===== src/rtl/univ_shift_pkg.sv =====
// Shared constants for the universal shift register: mode encodings and
// the supported width range.
package univ_shift_pkg;

  // Mode select encodings applied on the M input
  typedef enum logic [1:0] {
    MODE_HOLD = 2'b00,
    MODE_SHR  = 2'b01,
    MODE_SHL  = 2'b10,
    MODE_LOAD = 2'b11
  } shift_mode_e;

  // Supported register widths
  localparam int WIDTH_MIN = 2;
  localparam int WIDTH_MAX = 32;

endpackage : univ_shift_pkg


===== src/rtl/dff_re_cell.sv =====
// Single storage bit: positive-edge D flip-flop with asynchronous
// active-high reset and a complementary output.
module dff_re_cell
  import univ_shift_pkg::*;
(
  input  logic D,
  input  logic C,
  input  logic RE,
  output logic Q,
  output logic Qnot
);

  logic r_q;

  // Capture D on the rising edge; RE clears the bit immediately
  always_ff @(posedge C or posedge RE) begin
    if (RE) begin
      r_q <= 1'b0;
    end else begin
      r_q <= D;
    end
  end

  // Qnot is derived from the same flop, so it is ~Q even during reset
  assign Q    = r_q;
  assign Qnot = ~r_q;

endmodule : dff_re_cell


===== src/rtl/univ_shift_reg.sv =====
// Universal shift register: hold, shift right, shift left or parallel load,
// with optional rotate. Each bit is a dff_re_cell fed by a gate-level 4:1
// next-state multiplexer. Intended WIDTH range is WIDTH_MIN..WIDTH_MAX.
module univ_shift_reg
  import univ_shift_pkg::*;
#(
  parameter int WIDTH = 4
) (
  input  logic             C,
  input  logic             RE,
  input  logic [1:0]       M,
  input  logic [WIDTH-1:0] D,
  input  logic             SR,
  input  logic             SL,
  input  logic             RO,
  output logic [WIDTH-1:0] Q,
  output logic [WIDTH-1:0] Qnot,
  output logic             SO
);

  // Decoded select lines shared by every bit's multiplexer
  logic w_m0;
  logic w_m0_n;
  logic w_m1;
  logic w_m1_n;
  logic w_ro;
  logic w_ro_n;

  assign w_m0   = M[0];
  assign w_m0_n = ~M[0];
  assign w_m1   = M[1];
  assign w_m1_n = ~M[1];
  assign w_ro   = RO;
  assign w_ro_n = ~RO;

  // Serial sources for the edge bits: the vacated bit when rotating,
  // otherwise the external serial input.
  logic w_msb_src;
  logic w_lsb_src;

  assign w_msb_src = (w_ro & Q[0])       | (w_ro_n & SR);
  assign w_lsb_src = (w_ro & Q[WIDTH-1]) | (w_ro_n & SL);

  logic [WIDTH-1:0] w_next;

  genvar gi;
  generate
    for (gi = 0; gi < WIDTH; gi++) begin : g_bit
      logic w_right_src;  // value arriving on a shift right
      logic w_left_src;   // value arriving on a shift left
      logic w_lo;         // M[0] selects hold vs shift right
      logic w_hi;         // M[0] selects shift left vs load

      if (gi == WIDTH - 1) begin : g_msb
        assign w_right_src = w_msb_src;
      end else begin : g_mid_r
        assign w_right_src = Q[gi+1];
      end

      if (gi == 0) begin : g_lsb
        assign w_left_src = w_lsb_src;
      end else begin : g_mid_l
        assign w_left_src = Q[gi-1];
      end

      // Two 2:1 levels from AND/OR gates: M[0] picks within a pair, M[1]
      // picks the pair.
      assign w_lo       = (Q[gi] & w_m0_n)      | (w_right_src & w_m0);
      assign w_hi       = (w_left_src & w_m0_n) | (D[gi] & w_m0);
      assign w_next[gi] = (w_lo & w_m1_n)       | (w_hi & w_m1);

      dff_re_cell u_cell (
        .D    (w_next[gi]),
        .C    (C),
        .RE   (RE),
        .Q    (Q[gi]),
        .Qnot (Qnot[gi])
      );
    end
  endgenerate

  // Shift-out shows the bit that the selected shift is about to drop
  assign SO = (M == MODE_SHR) ? Q[0] :
              (M == MODE_SHL) ? Q[WIDTH-1] : 1'b0;

endmodule : univ_shift_reg


===== config.mk =====
export PLATFORM = ihp-sg13g2
export DESIGN_NAME = univ_shift_reg
export DESIGN_NICKNAME = d
export VERILOG_FILES = /design/src/rtl/univ_shift_pkg.sv /design/src/rtl/dff_re_cell.sv /design/src/rtl/univ_shift_reg.sv
export SDC_FILE = /design/constraint.sdc
export NUM_CORES = 1
export LEC_CHECK = 0
export ABC_AREA = 1
export BUFFER_PORTS_ARGS = -buffer_cell sg13g2_buf_4
export CAP_MARGIN = 15
export CORE_AREA = 35 35 98 101
export DETAILED_ROUTE_END_ITERATION = 16
export DIE_AREA = 0 0 133 136
export PLACE_DENSITY = 0.41
export SYNTH_ARGS = -nofsm -noshare
export SYNTH_HDL_FRONTEND = slang
export SYNTH_SLANG_ARGS = --single-unit

===== constraint.sdc =====
create_clock -name C -period 0.8 [get_ports C]
set_input_delay 0.08 -clock C [delete_from_list [all_inputs] [get_ports C]]
set_output_delay 0.08 -clock C [all_outputs]
set_load 0.005 [all_outputs]

== After elaboration in Yosys (flattened, before gate mapping) ==
Index checks and enable logic that the tools add are counted.

* Bits in writable memories: 0
* Flip-flop bits (word level): 4
* Latch bits: 0
* Memories: 0
* Word-level logic and storage cells: 54
* ROM bits: 0
* Input port bits: 11
* Output and inout bits: 9

* Reduce and logical (&&, ||, !) cells: 0
* $lt $le $gt $ge: 0
* Add/subtract/negate cells: 0
* Equal/unequal tests: 2
* Shift operators: 0
* Div/mod/pow operators: 0
* $mul: 0
* Bitwise gates (word level): 46
* Mux-type cells: 2

{| class="wikitable"
|+ Operators with widths
! operator !! number
|-
| $and A1 B1 Y1 || 25
|-
| $or A1 B1 Y1 || 14
|-
| $not A1 Y1 || 7
|-
| $eq A2 B1 Y1 const B || 1
|-
| $eq A2 B2 Y1 const B || 1
|-
| $mux W1 || 2
|}

== Depth between registers and ports, before layout ==
Gate-level depths: netlist of run 1.

* Depth in word-level cells: 7
* Gate-level depth with buffers: 5
* Mapped depth without buffers: 5

== Cells and area by module ==
From an unflattened synthesis of run 1, not the netlist that was laid out.

* Cell total of the unflattened synthesis: 56
* Area total of the unflattened synthesis: 615.0 um2

{| class="wikitable"
|+ By module, submodules not included
! module !! area an instance (um2) !! times used !! seq. area each (um2) !! cells each
|-
| univ_shift_reg || 361.0 || 1 || 0.0 || 44
|-
| dff_re_cell || 63.5 || 4 || 49.0 || 3
|}

== Worst setup path before layout of run 1 ==
OpenSTA, ideal clock, no wires.

* Path kind: flip-flop to flip-flop
* From: register g_bit[0].u_cell.r_q
* To: register g_bit[1].u_cell.r_q
* Path buffers: 0
* Path slack: 0.287 ns
* Period minus slack after synthesis: 0.513 ns
* Cell stages (with the launch flop): 5
* Library setup time: 0.120 ns
* Data arrival time: 0.392 ns
* Required time: 0.680 ns
* Cell sequence: dfrbpq_1 inv_1 nor2_2 nor3_1 nor2_1

* Word-level cells in the longest chain between the ends: 4

{| class="wikitable"
|+ RTL lines
! element !! RTL line !! source
|-
| start: declaration || dff_re_cell.sv:13 || <nowiki>logic r_q;</nowiki>
|-
| start signal: assignment || dff_re_cell.sv:18 || <nowiki>r_q <= 1'b0;</nowiki>
|-
| start signal: assignment || dff_re_cell.sv:20 || <nowiki>r_q <= D;</nowiki>
|-
| $and A1 B1 Y1 || univ_shift_reg.sv:69 || <nowiki>assign w_hi = (w_left_src & w_m0_n) | (D[gi] & w_m0);</nowiki>
|-
| $or A1 B1 Y1 || univ_shift_reg.sv:69 ||
|-
| $and A1 B1 Y1 || univ_shift_reg.sv:70 || <nowiki>assign w_next[gi] = (w_lo & w_m1_n) | (w_hi & w_m1);</nowiki>
|-
| $or A1 B1 Y1 || univ_shift_reg.sv:70 ||
|-
| end signal: assignment || dff_re_cell.sv:18 ||
|-
| end signal: assignment || dff_re_cell.sv:20 ||
|-
| end: declaration || dff_re_cell.sv:13 ||
|}

Every way passes these cells.

== Final worst setup path of run 1 ==
* From: register g_bit[3].u_cell.r_q
* To: output port SO

* Word-level cells in the longest chain between the ends: 2

{| class="wikitable"
|+ RTL lines
! element !! RTL line !! source
|-
| start: declaration || dff_re_cell.sv:13 ||
|-
| start signal: assignment || dff_re_cell.sv:18 ||
|-
| start signal: assignment || dff_re_cell.sv:20 ||
|-
| $mux W1 || univ_shift_reg.sv:84 || <nowiki>(M == MODE_SHL) ? Q[WIDTH-1] : 1'b0;</nowiki>
|-
| $mux W1 || univ_shift_reg.sv:83 || <nowiki>assign SO = (M == MODE_SHR) ? Q[0] :</nowiki>
|-
| end: declaration || univ_shift_reg.sv:18 || <nowiki>output logic SO</nowiki>
|}

Every way passes these cells.

==> metrics, run 1 <==
status completed; setup TNS 0 ns; largest net degree at the start of global routing 8; cts hold-fix bufs 0; max-fanout violation count 0; Worst-path clk slew 0.03 ns; CTS H-tree depth 1; Synth-to-Final Area Change 32.40%; pwr dens 706.9 nW/um^2; max FFs per register 4; Synth top area share 30.17%; vias in the first global route 381; Synth area leader dfrbpq_1; Total GRT Usage 1.472%; WS Path Type reg -> out; Synth Area per Inst 11.40 sq um; Synth area leaders dfrbpq_1, nand2_1, buf_1, inv_1, buf_16; Min Hold Slack 0.1462 ns; Clock Latency Late Sink 0.14 ns; Hold Violations, Final 0; Clock Path Buffers 2; Die Y 136 um; Layout Nets 84; worst slew pin tran 0.1233 ns; I/O pin count 20; ANT nets after route 0; Netlist cell types 16; final setup vio count 0; DRC Markers 0; Synth Net Count 68; Critical Path Sink Type output pin; # rows 16; Max Slew Vio Count 0; Buf/Inv on CP 1; CP Data Arrival Time 0.61 ns; Max Freq 1.451 GHz; tap cell count 0; critical path data required time 0.72 ns; final core utilization 22.61%; Reg2Reg Setup Slack 0.22 ns; YS warnings 1; Initial Util 17.08%; Max-Cap Viols 0; Power, Total 608.0 uW; final WL 1.837 mm; filler-free cell count of the finished design 71; startpoint types flip-flop; post-CTS repair timing setup buffer count 0; antenna violations before repair 0; Final Wtd Congestion 0.4854; HPWL Detailed 1.646 mm; commonest non-fill, non-tap cell in the layout buf_4; first drt pass iteration count 3; Tcrit/Tclk final 86.17%; Max FO, Critical Path 5; CTS tree built; peak supply drop 0.01010 V; Resized cells post-CTS 0; Setup Skew 0.005391 ns; routed len/inst 25.87 um; global route overflow 0; slowest CP cell dfrbpq_2; Die Area 18090 sq um; Slew HR 95.08%; Leak Pwr 186.8 nW; Seq/Total Area, Yosys 30.17%; die width 133 um; IO buf count 19; Root Driver buf_2; first-pass GRT wire length 2.664 mm; CP max stage delay 0.21 ns; DP Cell Count 68; proportion of layout cells with a drive suffix above 1 45.07%; post-synthesis instance area 649.6 sq um; Clock Sinks 4; number of synthesized register bits 4; fin crit period 0.6894 ns; most frequent cells in the layout buf_4, nand2_1, inv_1; CP cell instances nand2_1 > a22oi_1 > buf_4; DRT iter0 DRCs 8; clock buffer count from CTS 3; RSZ-0062 raised after global routing false; kind of cell adding the most delay to the critical path flip-flops; worst hold path type in -> reg; DR vias 328; core area 3803 sq um; antenna cells 0; Via density 4.620; Post-Syn Instances 57
[per-stage QoR]
stage / setup slack (ns) / instance area, sq um
after global placement: 0.1731 / 831.0
after floorplan: 0.2873 / 649.6
after detailed placement: 0.1828 / 831.0
final: 0.1107 / 860.0
after CTS: 0.05403 / 858.2
after global routing: 0.03768 / 860.0
[routing by layer]
layer,vias to the layer above,routed length (um),global-route usage [%]
Metal1,195,-,-
Metal2,133,790,2.865
Metal3,0,1046,2.990
Metal4,0,0,0
Metal5,-,0,0
[worst reg2reg max path, stage delays in order, from the launching register on]
cell,delay (ns)
dfrbpq_1,0.19
inv_1,0.07
nor2_2,0.04
nor3_1,0.11
nor2_1,0.05
[power by group]
group	switching, mW	total, mW	internal, mW
clock network	0.0528	0.126	0.0731
logic	0.0693	0.168	0.0989
registers	0.0176	0.314	0.296
[final timing paths]
path                                        startpoint                          end  cells after the start
setup reg to reg           g_bit[0].u_cell.Q$_DFF_PP0_  g_bit[1].u_cell.Q$_DFF_PP0_                      4
max in group asynchronous                           RE  g_bit[0].u_cell.Q$_DFF_PP0_                      2
setup / recovery           g_bit[3].u_cell.Q$_DFF_PP0_                           SO                      3
hold / removal                                    M[1]  g_bit[1].u_cell.Q$_DFF_PP0_                      3
hold reg to reg            g_bit[2].u_cell.Q$_DFF_PP0_  g_bit[2].u_cell.Q$_DFF_PP0_                      2
min in group asynchronous                           RE  g_bit[3].u_cell.Q$_DFF_PP0_                      2
[cell usage after synthesis (all sizes together)]
cell    count
a22oi       1
a21oi       5
o21ai       3
nor3        1
nor2b       1
buf         9
nor2        7
dfrbpq      4
inv        11
nand2      14
nand3       1
[area by class of cell]
class	instances	area, sq um
Sequential cell	4	197.8
Multi-Input combinational cell	33	286.7
Timing Repair Buffer	20	284.9
Fill cell	286	2943
Inverter	11	63.50
Clock buffer	3	27.22
[cell families (layout without fill, tap and decap cells)]
group | after synthesis | after routing | synth area share, %
DFF | 4 | 4 | 30.17
and+or+nand+nor | 24 | 24 | 30.45
AOI/OAI and AO/OA | 9 | 9 | 13.68
buffers and inverters | 20 | 34 | 25.70
No activity file was read; power rests on OpenSTA's default activity.
==> inputs of run 2 (changes only) <==
- CORE_AREA: 35 35 98 101 -> 18 18 81 84
- DIE_AREA: 0 0 133 136 -> 0 0 99 102
==> run 2 against run 1 <==
Net effect:
- clock skew fell by 0.0033 ns
- via count grew 2.7%
- design area fell by 0.21%
- global-route usage is 0.84 points higher
- critical endpoint unchanged
- largest power group unchanged
==> metrics, run 2 (synthesis results as in run 1) <==
setup TNS 0 ns; Final Wtd Congestion 0.4902; Root Driver buf_2; antenna cells 0; CP Data Arrival Time 0.61 ns; Reg2Reg Setup Slack 0.21 ns; critical path data required time 0.72 ns; worst slew pin tran 0.1092 ns; routed len/inst 20.87 um; Clock Path Buffers 2; Worst-path clk slew 0.03 ns; Leak Pwr 197.8 nW; Via density 4.746; Metal3 WL post-DR 781 um; Hold Violations, Final 0; CTS tree built; HPWL Detailed 1.318 mm; clock buffer count from CTS 3; Max-Cap Viols 0; status completed; RSZ-0062 raised after global routing false; peak supply drop 0.002139 V; Tcrit/Tclk final 85.89%; Clock Sinks 4; cts hold-fix bufs 0; DRT iter0 DRCs 24; Clock Latency Late Sink 0.13 ns; core area 4010 sq um; final instance area 858.2 sq um; DP Cell Count 68; ANT nets after route 0; max-fanout violation count 0; Power, Total 599.0 uW; fin crit period 0.6871 ns; global route overflow 0; die width 99 um; Slew HR 95.64%; Max Slew Vio Count 0; final WL 1.482 mm; first-pass GRT wire length 2.433 mm; startpoint types flip-flop; filler-free cell count of the finished design 71; Synth-to-Final Area Change 32.12%; I/O pin count 20; Setup Skew 0.002061 ns; final setup vio count 0; Hold Path End g_bit[1].u_cell.Q$_DFF_PP0_; Die Y 102 um; post-CTS repair timing setup buffer count 0; reg-to-reg endpoint g_bit[0].u_cell.Q$_DFF_PP0_; CTS H-tree depth 1; most frequent cells in the layout buf_4, nand2_1, inv_1; Routed Metal2 length 701 um; first drt pass iteration count 3; largest net degree at the start of global routing 9; pwr dens 698.0 nW/um^2; hold depth 3; Critical Path Sink Type output pin; WL Metal4 0 um; FILL cells 308; Worst R2R Path Depth 4; tap cell count 0; worst hold path type in -> reg; DRC Markers 0; cell area after placement 829.2 sq um; Initial Util 16.20%; Max Freq 1.455 GHz; vias in the first global route 398; r2r startpoint g_bit[0].u_cell.Q$_DFF_PP0_; DR vias 337; proportion of layout cells with a drive suffix above 1 43.66%; IO buf count 19; worst hold start M[1]; commonest non-fill, non-tap cell in the layout buf_4; Max FO, Critical Path 5; antenna violations before repair 0; # rows 17; WS Path Type reg -> out; max FFs per register 4; Total GRT Usage 2.315%; Die Area 10100 sq um; Layout Nets 84
run 2: cell types whose count changed in the layout (fill, tap and decap cells not counted):
cell   previous run  this run
buf_1             0         1
buf_2             4         3
run 2: final cells by class:
cell class | count | area, sq um | area share (%)
Inverter | 11 | 63.50 | 7.400
Multi-Input combinational cell | 33 | 286.7 | 33.40
Timing Repair Buffer | 20 | 283.0 | 32.98
Clock buffer | 3 | 27.22 | 3.171
Sequential cell | 4 | 197.8 | 23.04
run 2: per-stage QoR:
| stage | util (%) | setup slack (ns) | hold slack, ns |
|---|---|---|---|
| 2_1_floorplan | - | 0.2873 | 0.1946 |
| 3_3_place_gp | 20.68 | 0.1655 | 0.2932 |
| 3_5_place_dp | 20.68 | 0.1580 | 0.2869 |
| 4_1_cts | 21.36 | 0.05622 | 0.1459 |
| 5_1_grt | 21.40 | 0.04830 | 0.1507 |
| 6_report | 21.40 | 0.1129 | 0.1448 |
run 2: metal layers:
metal | track usage (%) | vias to the layer above | share of wire (%)
Metal4 | 0 | 0 | 0
Metal2 | 5.266 | 140 | 47
Metal1 | - | 197 | -
Metal5 | 0 | - | 0
Metal3 | 4.088 | 0 | 53
run 2: worst max-delay path, stage by stage (launching register included):
cell and delay, ns:
dfrbpq_2 0.21, nand2_1 0.06, a22oi_1 0.09, buf_4 0.11
run 2: where the power goes:
part	internal (mW)	total (mW)	switching [mW]
Sequential	0.296	0.314	0.0173
Combinational	0.0983	0.166	0.0672
Clock	0.0730	0.120	0.0468
Total	0.468	0.599	0.131
run 2: what timing repair did:
action | CTS | global route
gates resized for setup | 0 | 1
hold endpoints to repair | 0 | 0
endpoints found under the setup margin | 0 | 1
run 2: worst max-delay path by stage:
stage / from / end / slack, ns / cells after the start
6_report: g_bit[3].u_cell.Q$_DFF_PP0_ / SO / 0.11 / 3
5_1_grt: g_bit[3].u_cell.Q$_DFF_PP0_ / SO / 0.05 / 3
4_1_cts: g_bit[3].u_cell.Q$_DFF_PP0_ / SO / 0.06 / 3
3_5_place_dp: M[0] / g_bit[3].u_cell.Q$_DFF_PP0_ / 0.16 / 5
3_3_place_gp: M[0] / g_bit[0].u_cell.Q$_DFF_PP0_ / 0.17 / 5
2_1_floorplan: g_bit[0].u_cell.Q$_DFF_PP0_ / g_bit[1].u_cell.Q$_DFF_PP0_ / 0.29 / 4
==> inputs of run 3 (changes only) <==
- RECOVER_POWER: not set -> 100
==> run 3 against run 2 <==
Net effect:
- clock skew barely moved
- setup slack got worse by 0.0076 ns
- maximum frequency fell by 1.1%
- wire length rose by 0.54%
- sequential power barely moved
- critical path depth fell by 1
- largest power group unchanged
- highest routed layer unchanged
==> metrics, run 3 (synthesis results as in run 1) <==
status completed; Clock Latency Late Sink 0.13 ns; Hold Violations, Final 0; Worst-path clk slew 0.03 ns; RSZ-0062 raised after global routing false; HPWL Detailed 1.318 mm; antenna violations before repair 0; clock buffer count from CTS 3; CP Data Arrival Time 0.61 ns; max-fanout violation count 0; WS Path Type reg -> out; startpoint types flip-flop; cell area after placement 829.2 sq um; Die Y 102 um; proportion of layout cells with a drive suffix above 1 29.58%; Critical Path Sink Type output pin; Clock Path Buffers 2; core area 4010 sq um; post-CTS repair timing setup buffer count 0; ANT nets after route 0; final setup vio count 0; most frequent cells in the layout nand2_1, buf_4, inv_1; final core utilization 21.22%; IO buf count 19; Resized cells post-CTS 0; tap cell count 0; DR vias 341; CTS tree built; Total GRT Usage 2.315%; routed len/inst 20.99 um; Root Driver buf_2; Power, Total 585.2 uW; die width 99 um; final WL 1.490 mm; Tcrit/Tclk final 86.84%; peak supply drop 0.001957 V; DRC Markers 0; Clock Sinks 4; global route overflow 0; fin crit period 0.6947 ns; Max FO, Critical Path 4; first-pass GRT wire length 2.433 mm; area of the multi-input gates 279.4 sq um; Synth-to-Final Area Change 31.01%; Register Area 197.8 sq um; Via density 4.803; max FFs per register 4; worst slew pin tran 0.1029 ns; final instance area 851.0 sq um; setup TNS 0 ns; worst hold start M[1]; Max Slew Vio Count 0; Max-Cap Viols 0; Worst R2R Path Depth 4; Initial Util 16.20%; reg-to-reg endpoint g_bit[1].u_cell.Q$_DFF_PP0_; worst hold path type in -> reg; Max Freq 1.440 GHz; Leak Pwr 196.8 nW; antenna cells 0; FILL cells 309; largest net degree at the start of global routing 9; hold depth 3; first drt pass iteration count 3; # rows 17; Die Area 10100 sq um; Layout Nets 84; commonest non-fill, non-tap cell in the layout nand2_1; vias in the first global route 398; critical path data required time 0.72 ns; cts hold-fix bufs 0; Reg2Reg Setup Slack 0.21 ns; CTS H-tree depth 1; r2r startpoint g_bit[0].u_cell.Q$_DFF_PP0_; pwr dens 687.8 nW/um^2; DRT iter0 DRCs 26; Hold Path End g_bit[1].u_cell.Q$_DFF_PP0_; Setup Skew 0.002142 ns; I/O pin count 20; Slew HR 95.90%; Final Wtd Congestion 0.4902
-- run 3: changes by cell type in the layout (fill, tap and decap cells not counted) --
cell	change
nand2_1	+1
nand2_2	-1
dlygate4sd1_1	+1
nor2_1	+1
dlygate4sd2_1	+7
buf_4	-8
nor2_2	-1
-- run 3: worst max-delay path, stage by stage, from the launching register on --
cell,delay [ns]
dfrbpq_1,0.22
inv_1,0.04
dlygate4sd2_1,0.21
-- run 3: layout make-up --
type,count,area share [%]
clock buffer,3,3.198
inverter,11,7.463
sequential,4,23.24
multi-input combinational,33,32.84
timing repair buffer,20,33.26
-- run 3: worst max path at each step --
stage                                  end  cells after the start                        start  slack (ns)
2_1_floorplan  g_bit[1].u_cell.Q$_DFF_PP0_                      4  g_bit[0].u_cell.Q$_DFF_PP0_        0.29
3_3_place_gp   g_bit[0].u_cell.Q$_DFF_PP0_                      5                         M[0]        0.17
3_5_place_dp   g_bit[3].u_cell.Q$_DFF_PP0_                      5                         M[0]        0.16
4_1_cts                                 SO                      3  g_bit[3].u_cell.Q$_DFF_PP0_        0.06
5_1_grt                            Qnot[1]                      2  g_bit[1].u_cell.Q$_DFF_PP0_        0.04
6_report                           Qnot[1]                      2  g_bit[1].u_cell.Q$_DFF_PP0_        0.11
-- run 3: per-stage QoR --
step / worst slack (ns) / instances / hold slack [ns]
6_report: 0.1053 / 71 / 0.1450
5_1_grt: 0.04439 / 71 / 0.1507
4_1_cts: 0.05622 / 71 / 0.1459
3_5_place_dp: 0.1580 / 68 / 0.2869
3_3_place_gp: 0.1655 / 68 / 0.2932
2_1_floorplan: 0.2873 / 57 / 0.1946
-- run 3: where the power goes --
| part | internal [mW] | switching [mW] | total (mW) |
|---|---|---|---|
| logic | 0.0893 | 0.0641 | 0.153 |
| registers | 0.296 | 0.0156 | 0.312 |
| clock network | 0.0730 | 0.0468 | 0.120 |
| total | 0.459 | 0.127 | 0.585 |
-- run 3: per-layer routing --
metal / routed length [um] / global-route usage (%) / vias to the layer above
Metal1: - / - / 197
Metal2: 701 / 5.266 / 144
Metal3: 788 / 4.088 / 0
Metal4: 0 / 0 / 0
Metal5: 0 / 0 / -
